==> src/rtl/dpram_port_arbiter.sv <==
// dpram_port_arbiter
// Round-robin arbiter sharing one dual-port RAM port between NUM_REQ
// requesters. The granted access is issued to the RAM through registered
// mem_* outputs; read data is routed back to the issuing requester two
// cycles after its grant. One instance per RAM port.
//
// Ports:
//   clk        clock, all state updates on posedge
//   rst        asynchronous, active-high reset
//   req        per-requester request valid, held until granted
//   req_we     per-requester direction (1 = write, 0 = read)
//   req_addr   packed addresses, requester i at [i*ADDR_WIDTH +: ADDR_WIDTH]
//   req_wdata  packed write data, requester i at [i*DATA_WIDTH +: DATA_WIDTH]
//   gnt        one-hot grant, combinational, same cycle as acceptance
//   rsp_valid  one-hot read-response strobe, registered
//   rsp_data   read data, pass-through of mem_rdata
//   mem_addr   RAM port address (registered)
//   mem_wdata  RAM port write data (registered)
//   mem_we     RAM port write enable (registered)
//   mem_re     RAM port read enable (registered)
//   mem_rdata  RAM port read data, valid one cycle after mem_re
module dpram_port_arbiter #(
  parameter int unsigned NUM_REQ    = 4,
  parameter int unsigned DATA_WIDTH = 16,
  parameter int unsigned ADDR_WIDTH = 8
) (
  input  logic                             clk,
  input  logic                             rst,
  input  logic [NUM_REQ-1:0]               req,
  input  logic [NUM_REQ-1:0]               req_we,
  input  logic [NUM_REQ*ADDR_WIDTH-1:0]    req_addr,
  input  logic [NUM_REQ*DATA_WIDTH-1:0]    req_wdata,
  output logic [NUM_REQ-1:0]               gnt,
  output logic [NUM_REQ-1:0]               rsp_valid,
  output logic [DATA_WIDTH-1:0]            rsp_data,
  output logic [ADDR_WIDTH-1:0]            mem_addr,
  output logic [DATA_WIDTH-1:0]            mem_wdata,
  output logic                             mem_we,
  output logic                             mem_re,
  input  logic [DATA_WIDTH-1:0]            mem_rdata
);

  localparam int unsigned PTR_W = (NUM_REQ > 1) ? $clog2(NUM_REQ) : 1;
  localparam logic [PTR_W-1:0] LAST_IDX = PTR_W'(NUM_REQ - 1);

  // Requester index reached by stepping 'off' places up from 'base', modulo NUM_REQ.
  function automatic logic [PTR_W-1:0] rr_index(input logic [PTR_W-1:0] base,
                                                input int unsigned     off);
    int unsigned sum;
    sum = 32'(base) + off;
    if (sum >= NUM_REQ) sum = sum - NUM_REQ;
    return PTR_W'(sum);
  endfunction

  logic [PTR_W-1:0]      ptr;
  logic [PTR_W-1:0]      ptr_nxt;
  logic [PTR_W-1:0]      win;
  logic [PTR_W-1:0]      cand;
  logic                  found;
  logic                  grant_any;
  logic                  win_we;

  // Read-response pipeline, stage 1 (cycle the RAM samples the read)
  logic                  rd_v1;
  logic [PTR_W-1:0]      rd_idx1;

  // Per-requester views of the packed address / write-data buses
  logic [ADDR_WIDTH-1:0] addr_arr  [NUM_REQ];
  logic [DATA_WIDTH-1:0] wdata_arr [NUM_REQ];

  for (genvar g = 0; g < NUM_REQ; g++) begin : g_unpack
    assign addr_arr[g]  = req_addr[g*ADDR_WIDTH +: ADDR_WIDTH];
    assign wdata_arr[g] = req_wdata[g*DATA_WIDTH +: DATA_WIDTH];
  end

  // Round-robin search: first requester at or above ptr (wrapping) wins.
  always_comb begin
    found = 1'b0;
    win   = '0;
    cand  = '0;
    for (int unsigned k = 0; k < NUM_REQ; k++) begin
      cand = rr_index(ptr, k);
      if (!found && req[cand]) begin
        found = 1'b1;
        win   = cand;
      end
    end
  end

  // No grant is issued while reset is held.
  assign grant_any = found & ~rst;
  assign win_we    = req_we[win];
  assign ptr_nxt   = (win == LAST_IDX) ? '0 : win + 1'b1;

  always_comb begin
    gnt = '0;
    if (grant_any) gnt[win] = 1'b1;
  end

  // Issue stage, pointer update and response pipeline.
  always_ff @(posedge clk or posedge rst) begin
    if (rst) begin
      ptr       <= '0;
      mem_addr  <= '0;
      mem_wdata <= '0;
      mem_we    <= 1'b0;
      mem_re    <= 1'b0;
      rd_v1     <= 1'b0;
      rd_idx1   <= '0;
      rsp_valid <= '0;
    end else begin
      mem_we  <= grant_any & win_we;
      mem_re  <= grant_any & ~win_we;
      rd_v1   <= grant_any & ~win_we;
      rd_idx1 <= win;
      if (grant_any) begin
        ptr       <= ptr_nxt;
        mem_addr  <= addr_arr[win];
        mem_wdata <= wdata_arr[win];
      end
      rsp_valid <= rd_v1 ? (NUM_REQ'(1) << rd_idx1) : '0;
    end
  end

  // RAM read data is already aligned with rsp_valid.
  assign rsp_data = mem_rdata;

endmodule

==> config.mk <==
export PLATFORM = asap7
export DESIGN_NAME = dpram_port_arbiter
export DESIGN_NICKNAME = d
export VERILOG_FILES = /design/src/rtl/dpram_port_arbiter.sv
export SDC_FILE = /design/constraint.sdc
export NUM_CORES = 1
export LEC_CHECK = 0
export BUFFER_PORTS_ARGS = -buffer_cell BUFx2_ASAP7_75t_R
export CAP_MARGIN = 0
export CORE_MARGIN = 1
export CORE_UTILIZATION = 40
export CORNER = BC
export DETAILED_ROUTE_END_ITERATION = 8
export GPL_ROUTABILITY_DRIVEN = 0
export PLACE_DENSITY_LB_ADDON = 0.3
export SYNTH_ARGS = -nofsm -noshare
export SYNTH_HDL_FRONTEND = slang
export SYNTH_SLANG_ARGS = --single-unit
==> constraint.sdc <==
# times in ps, capacitances in fF
create_clock -name clk -period 400 [get_ports clk]
set_clock_uncertainty 15 [all_clocks]
set_input_delay 80 -clock clk [delete_from_list [all_inputs] [get_ports clk]]
set_output_delay 80 -clock clk [all_outputs]
set_load 5 [all_outputs]
==> results.cfg, run 1 <==
[outcome]
status = finished clean

[clock_network]
cts_tree = done
htreeDepth = 2
cts_sinks = 34
cts_resized = 0
cts_setup_buffers = 0
cts_hold_buffers = 0
cts_root_buf = BUFx2
cts-buffers-inserted = 5
insertion_delay_ps = 37
clkTransAtPathRegs_ps = 24
clk_path_buf_depth = 2

[sta]
drv_slew = 0
setup_viol = 0
max_freq_mhz = 3010
finalCritPeriodShare = 0.832
fin_crit_ps = 333
fin_tns_setup_ps = 0
worst_pin_slew_ps = 163
setup_ws_ps = 67.3
relSlewSlack = 0.491
rsz0062_at_grt = no
hold_violations = 0
holdWs_ps = 31.1

[synth]
syn_area_per_cell_um2 = 0.125
yosysWarnings = 1
synthesis.area_um2 = 36.1
synth_top_area_share = 0.357
synth-seq-cells = 34
synthCells = 289
synth-seq-area-share = 0.357
synthTopCellsByArea = DFFASRHQNx1 36%, NAND2x1 9.2%, AOI21x1 6.5%
synth_top_cell_by_area = DFFASRHQNx1
yosysUniqueCellTypes = 28

[floorplanning]
die_w_um = 11.5
pin_count = 172
core_um2 = 86.8
fp.dieH_um = 11.5
rows = 34
floorplan.initialDensity = 0.416
die_area_um2 = 132

[cells_and_area]
syn2layout_area_growth_pct = 32.3
stdcell_count = 508
layout_common_cells = 144 x BUFx2, 38 x INVx1, 38 x NAND2x1
diodes = 0
final_common_cell = BUFx2
num-nets-final = 561
drive_gt1_frac = 0.468
fin_area_um2 = 47.8

[drt]
wl_m2_um = 293
ant_nets = 0
wl_per_cell_um = 1.69
routed_via_density = 6.00
wl_m4_um = 121
dr.pass1.iters = 4
vias = 3049
drt_iter0_drc = 73
wl_m3_um = 352
wl_um = 861
drcViolationCount = 0
routed.top_layer = M6

[setup_path]
crit_slowest_cell = NAND2x1
max_stage_delay_ps = 47
r2r-start = ptr[1]
cpMostUsedCell = BUFx2
crit_fanout = 18
startpoint = req[0]
worstPathCellList = BUFx2, OR4x1, NAND2x1, NOR2x2, AND2x2, BUFx2
cp.required_ps = 305
crit_arrival_ps = 238
critPathKind = in2out
endpoint_kind = output port
startpoint_type = input pin

[place]
dpl_cell_area_um2 = 46.9
dp_hpwl_um = 682
dpl_worst_slack_ps = 68.9
portBuffers = 139
placed_cells = 500

[global_routing]
grt_pass1_vias = 3123
grt_start_max_net_pins = 52
grt-ovfl-total = 0
grt_usage = 0.0794
grt_pass1_wl_um = 1380

[power]
powerDensity_nw_per_um2 = 15300
leakagePower_nw = 24.5
ir_drop_mv = 4.91

[worst_hold_path]
worstHoldStart = rd_v1
hp-class = reg2reg

[flow_run]
maxCapViolCount = 0
## final cells by class
cell class	instances	area, um2
tie cells	34	1.49
flip-flops and latches	34	12.9
inverters	40	1.79
multi-input cells	179	18.1
fillers	500	39.0
clock inverters	1	0.0875
well taps	68	1.98
repair buffers	145	10.7
clock buffers	7	0.773
## Yosys cell counts
cell type / n
OAI21x1: 19
AO32x1: 18
AO21x1: 16
INVx1: 38
OR4x1: 1
NAND2x1: 38
BUFx4f: 4
BUFx2: 21
NOR2x1: 2
OA22x2: 1
OR3x1: 3
OA21x2: 2
AND3x1: 7
INVx3: 1
AOI21x1: 20
AO221x2: 4
AND2x4: 1
AO221x1: 3
AND2x2: 23
NOR2x2: 1
OA211x2: 1
TIEHIx1: 1
BUFx3: 3
INVx2: 1
DFFASRHQNx1: 34
OR2x2: 18
XNOR2x1: 1
BUFx6f: 7
## power breakdown
| part | switching (W) | internal (W) | total, W |
|---|---|---|---|
| Combinational | 0.000252 | 0.000178 | 0.000429 |
| Sequential | 0.0000254 | 0.000187 | 0.000212 |
| Clock | 0.0000453 | 0.0000465 | 0.0000919 |
## worst paths after layout
| kind | cells past startpoint | slack, ps | end |
|---|---|---|---|
| worst min-delay path | 2 | 31 | rsp_valid[3] |
| worst min register to register | 2 | 31 | rsp_valid[3] |
| worst max-delay path | 6 | 67 | gnt[0] |
| min in group asynchronous | 3 | 54 | rsp_valid[3] |
| max in group asynchronous | 3 | 294 | mem_wdata[2] |
| worst max register to register | 8 | 105 | mem_we |
## worst max-delay path: cells and delay by family
family	cells	cell delay (ps)
buf+inv	2	35
simple gates	4	118
## layer usage
layer  GRT usage  up-vias
M5        0.0491       10
M4        0.0493       91
M6       0.00284        0
M1             -     1203
M3         0.136      215
M2         0.161     1530
M7             0        -
## cell families after synthesis
logic type / Yosys count / synth area share
AOI/OAI and AO/OA: 84 / 0.266
xor gates and xnor gates: 1 / 0.00484
buffers and inverters: 75 / 0.140
DFF: 34 / 0.357
other: 1 / 0.00121
and+or+nand+nor: 94 / 0.231
## through the flow
step | total power, W | util
2_1_floorplan | 0.000580 | -
5_1_grt | 0.000763 | 0.551
3_5_place_dp | 0.000648 | 0.541
4_1_cts | 0.000738 | 0.551
6_report | 0.000733 | 0.551
3_3_place_gp | 0.000644 | 0.541
## sequential cells by signal, indices dropped and copies added, names as in the netlist
| name | flops |
|---|---|
| mem_wdata | 16 |
| mem_addr | 8 |
| rsp_valid | 4 |
| ptr | 2 |
| rd_idx1 | 2 |
| mem_we | 1 |
| rd_v1 | 1 |
Power figures use the tool's default switching activity.
==> inputs of run 2 (changes only) <==
ABC_AREA = 1   (was default)
clock period = 270 ps   (was 400 ps; I/O delays follow)
==> run 2 against run 1 <==
  * The flow now finishes with violations (setup timing)
  * First-iteration DRC count shrank 58%
  * Global-route usage grew 0.72 points
  * Die area grew 27%
  * Non-clock buffer count grew 48
  * Wire length grew 36%
  * Register-to-register slack lost 130 ps
  * Utilization grew 2.0 points
  * Count of clock-buffer cells in the layout is the same
  * Hold slack lost 24 ps
==> results.cfg, run 2 <==
[sta]
fin_crit_ps = 333
rsz0062_at_grt = yes
setup_ws_ps = -63.4
setup_viol = 31
hold_violations = 0
finalCritPeriodShare = 1.23
relSlewSlack = 0.727
worst_pin_slew_ps = 87.3
max_freq_mhz = 3000
drv_slew = 0

[floorplanning]
die_w_um = 13.0
die_area_um2 = 168
core_um2 = 118
pin_count = 172
fp.dieH_um = 13.0
rows = 40
floorplan.initialDensity = 0.407

[setup_path]
crit_fanout = 5
cp.required_ps = 201
path_buf_inv = 3
max_stage_delay_ps = 53
crit_arrival_ps = 264
critPathKind = reg2out
crit_slowest_cell = DFFASRHQNx1
endpoint_kind = output port
crit_family = flip-flops
worstPathCellList = BUFx6f, XOR2x2, NOR2x1, OAI21x1, NOR2x1, NAND2x1, AOI21x1, INVx4, AND3x4, BUFx6f
startpoint_type = flip-flop

[clock_network]
htreeDepth = 2
cts_root_buf = BUFx4
clkTransAtPathRegs_ps = 17
cts_tree = done
cts_sinks = 34
insertion_delay_ps = 42
clk_path_buf_depth = 2
cts-buffers-inserted = 5

[cells_and_area]
fin_util = 0.571
syn2layout_area_growth_pct = 40.3
fill_cells = 660
top_register = mem_wdata
final_common_cell = BUFx2
diodes = 0
layout_common_cells = 136 x BUFx2, 64 x NOR2x1, 63 x INVx1
drive_gt1_frac = 0.377
num-nets-final = 729
largest_reg_flops = 16
top_regs = mem_wdata: 16 flops, mem_addr: 8 flops, rsp_valid: 4 flops

[global_routing]
grt_pass1_wl_um = 1880
grt_start_max_net_pins = 34
grt_pass1_vias = 4248
grt_usage = 0.0866
grt-ovfl-total = 0

[place]
dp_hpwl_um = 929
portBuffers = 139
dpl_worst_slack_ps = -26.8

[synth]
syn_area_per_cell_um2 = 0.116
synth_top_cell_by_area = DFFASRHQNx1
yosysMostFrequentCell = NOR2x1
synthTopCellsByArea = DFFASRHQNx1 27%, OAI21x1 14%, NOR2x1 13%
synth-seq-cells = 34
synth_top_area_share = 0.269
synthFlopType = DFFASRHQNx1
synthTopCellsByCount = 72 x NOR2x1, 66 x INVx1, 63 x NAND2x1
yosysWarnings = 1
yosysUniqueCellTypes = 20
synth-seq-area-share = 0.269
synthesis.area_um2 = 48.0
async_reset_ff_frac = 1.00
synthCells = 415

[drt]
routed_via_density = 5.91
dr.pass1.iters = 2
ant_nets = 0
drt_iter0_drc = 31
vias = 4065
wl_um = 1170
wl_per_cell_um = 1.70
drcViolationCount = 0

[outcome]
status = complete, but fails checks
violations = setup timing

[flow_run]
maxCapViolCount = 0

[worst_hold_path]
hp-class = in2async
==> run 2: cell count changes after synthesis, sizes merged, moves of 3 or more <==
cell / delta
BUF: +6
AO21: -13
AOI21: +11
AO221: -7
OAI21: +40
AOI211: +24
AO32: -18
INV: +28
OR3: -3
NAND2: +26
AND2: -19
NOR2: +69
OR2: -18
==> run 2: layout make-up <==
type                            instances  area [um2]  share of cell area
Multi-Input combinational cell        271        29.9               0.444
Timing Repair Buffer                  193        16.6               0.246
Sequential cell                        34        12.9               0.191
Inverter                               68        3.08              0.0457
Tap cell                               80        2.33              0.0347
Tie cell                               34        1.49              0.0221
Clock buffer                            7       0.977              0.0145
Clock inverter                          1      0.0729             0.00108
==> run 2: worst paths after layout <==
check	start	end	slack (ps)	depth (start not counted)
setup / recovery	ptr[0]	gnt[3]	-63	10
hold / removal	rst	ptr[0]	7	3
setup reg to reg	ptr[0]	mem_wdata[6]	-23	13
hold reg to reg	rd_idx1[1]	rsp_valid[0]	30	1
max in group asynchronous	rst	mem_addr[4]	180	4
min in group clk	req_wdata[35]	mem_wdata[3]	12	3
==> run 2: kinds of logic after synthesis <==
family	share of synthesized area
simple gates	0.278
compound gates	0.312
buf+inv	0.131
flops	0.269
xor+xnor	0.0100
other cells	0.000912
==> run 2: per-stage QoR <==
| step | hold WS, ps | TNS (ps) | cell area [um2] | std cells |
|---|---|---|---|---|
| floorplan | 29.2 | -292 | 50.6 | 448 |
| global placement | 29.9 | -396 | 63.4 | 669 |
| detailed placement | 30.3 | -511 | 63.4 | 669 |
| CTS | 5.15 | -721 | 67.3 | 690 |
| global route | 4.88 | -970 | 67.3 | 688 |
| finish | 6.56 | -678 | 67.3 | 688 |
==> run 2: what timing repair did <==
action                                 in CTS  in global routing
setup buffers                               9                  3
hold buffers                                1                  0
endpoints found under the hold margin       1                  0
gates resized for setup                    43                  9
pin swaps                                  10                 14
cloned                                      4                  1
setup endpoints to repair                  31                 32
==> run 2: worst reg2reg max path: stages, from the launching register on <==
cell and delay, ps:
DFFASRHQNx1 53, BUFx6f 22, XOR2x2 31, NOR2x1 11, OAI21x1 18, BUFx6f 16
NAND2x2 6, OAI21x1 10, BUFx3 25, BUFx4 31, NOR2x1 11, OAI21x1 12
NAND2x1 9, OAI21x1 9
==> run 2: metal layers <==
| layer | routed length [um] | up-vias | global-route usage |
|---|---|---|---|
| M1 | - | 1635 | - |
| M2 | 402 | 2077 | 0.176 |
| M3 | 587 | 225 | 0.183 |
| M4 | 89 | 122 | 0.0258 |
| M5 | 93 | 6 | 0.0378 |
| M6 | 0 | 0 | 0.00113 |
| M7 | 0 | - | 0 |
Power of run 2 is left out: the tool's default activity adds up to more than one toggle a clock period on the data nets, which glitch-free logic cannot reach.
==> inputs of run 3 (changes only) <==
BUFFER_PORTS_ARGS = -buffer_cell BUFx4_ASAP7_75t_R   (was -buffer_cell BUFx2_ASAP7_75t_R)
CORE_ASPECT_RATIO = 0.5   (was default)
HOLD_SLACK_MARGIN = 3.0   (was default)
==> run 3 against run 2 <==
  * The run still ends with setup timing unresolved
  * Flip-flop and latch count unchanged
  * Sequential share of layout area decreased by 1.0 points
  * Wire length increased by 3.2%
  * Cell count decreased by 2.9%
  * Via count increased by 3.3%
  * Global-route usage increased by 0.32 points
  * Largest cell class unchanged
  * First-iteration DRC count decreased by 39%
  * Die area increased by 1.6%
==> results.cfg, run 3 (same netlist as run 2, synthesis figures left out) <==
[outcome]
status = complete, but fails checks
violations = setup timing

[place]
dp_hpwl_um = 926
portBuffers = 139
dpl_worst_slack_ps = -32.6

[worst_hold_path]
hp-class = in2reg

[global_routing]
use_m2 = 0.190
grt_start_max_net_pins = 35
m4_usage = 0.0252
grt.m3_usage = 0.174
grt_pass1_wl_um = 1970
grt_pass1_vias = 4311
grt-ovfl-total = 0
busiest_layer = M2
grt_usage = 0.0898

[cells_and_area]
drive_gt1_frac = 0.369
top_register = mem_wdata
fill_cells = 645
final_common_cell = BUFx4
diodes = 0
layout_common_cells = 140 x BUFx4, 70 x NOR2x1, 64 x INVx1
top_regs = mem_wdata: 16 flops, mem_addr: 8 flops, rsp_valid: 4 flops
largest_reg_flops = 16
syn2layout_area_growth_pct = 48.4
multi_input_area_um2 = 29.5
seqCellArea_um2 = 12.9
num-nets-final = 733

[drt]
wl_um = 1210
dr.pass1.iters = 4
routed_via_density = 6.29
wl_per_cell_um = 1.81
ant_nets = 0
drcViolationCount = 0
vias = 4199
drt_iter0_drc = 19

[sta]
finalCritPeriodShare = 1.25
setup_ws_ps = -66.3
fin_tns_setup_ps = -1025
worst_pin_slew_ps = 95.9
max_freq_mhz = 2970
holdWs_ps = 17.5
drv_slew = 0
hold_violations = 0
fin_crit_ps = 336
setup_viol = 31
rsz0062_at_grt = yes
relSlewSlack = 0.700

[setup_path]
startpoint_type = flip-flop
rr_worst_depth = 15
r2r_slack_ps = -36
startpoint = ptr[0]
crit_fanout = 5
r2r-end = mem_addr[7]
cp.required_ps = 201
critPathKind = reg2out
crit_path_end = gnt[3]
endpoint_kind = output port
r2r-start = ptr[0]
crit_arrival_ps = 267

[clock_network]
cts_tree = done
cts_sinks = 34
insertion_delay_ps = 41
cts-buffers-inserted = 5
cts_root_buf = BUFx4
clk_path_buf_depth = 2
cts_hold_buffers = 0
clkTransAtPathRegs_ps = 17
htreeDepth = 2

[floorplanning]
fp.dieH_um = 9.75
floorplan.initialDensity = 0.411
die_w_um = 17.5
die_area_um2 = 170
core_um2 = 117
rows = 28
pin_count = 172

[flow_run]
maxCapViolCount = 0
[run 3: worst min path at each step]
stage                  start             to  cells past startpoint
2_1_floorplan     rd_idx1[1]   rsp_valid[0]                      1
3_3_place_gp      rd_idx1[1]   rsp_valid[0]                      1
3_5_place_dp      rd_idx1[1]   rsp_valid[0]                      1
4_1_cts        req_wdata[44]  mem_wdata[12]                      3
5_1_grt        req_wdata[37]   mem_wdata[5]                      3
6_report       req_wdata[44]  mem_wdata[12]                      3
[run 3: what timing repair did]
item,in CTS,in global routing
pin swaps,19,18
gates resized for setup,42,9
gates cloned,7,0
setup endpoints to repair,31,32
endpoints found under the hold margin,0,0
setup buffers,6,3
[run 3: area by class of cell]
class	count	area share
Tap cell	56	0.0229
Inverter	68	0.0430
Sequential cell	34	0.181
Timing Repair Buffer	197	0.303
Clock buffer	7	0.0137
Tie cell	34	0.0209
Multi-Input combinational cell	271	0.414
Clock inverter	1	0.00102
[run 3: per-layer routing]
layer  wire length, um  share of wire  vias to the layer above
M1                   -              -                     1643
M2                 433           0.36                     2147
M3                 558           0.46                      271
M4                 102          0.084                      138
M5                 116          0.096                        0
M6                   0              0                        0
M7                   0              0                        -
[run 3: critical path, stage by stage, from the launching register on]
cell	delay [ps]
DFFASRHQNx1	55
INVx2	19
NOR2x1	16
NOR2x1	16
NOR2x1	11
OAI21x1	20
NOR2x1	12
NAND2x1	10
AOI21x1	18
INVx4	10
AND3x4	20
BUFx6f	13
[run 3: stage by stage]
step / area, um2 / util / std cells
after global routing: 71.2 / 0.610 / 668
after detailed placement: 66.9 / 0.573 / 647
after CTS: 70.9 / 0.607 / 668
final: 71.2 / 0.610 / 668
after global placement: 66.9 / 0.573 / 647
after floorplan: 50.6 / - / 448
Power of run 3 is left out for the same reason.
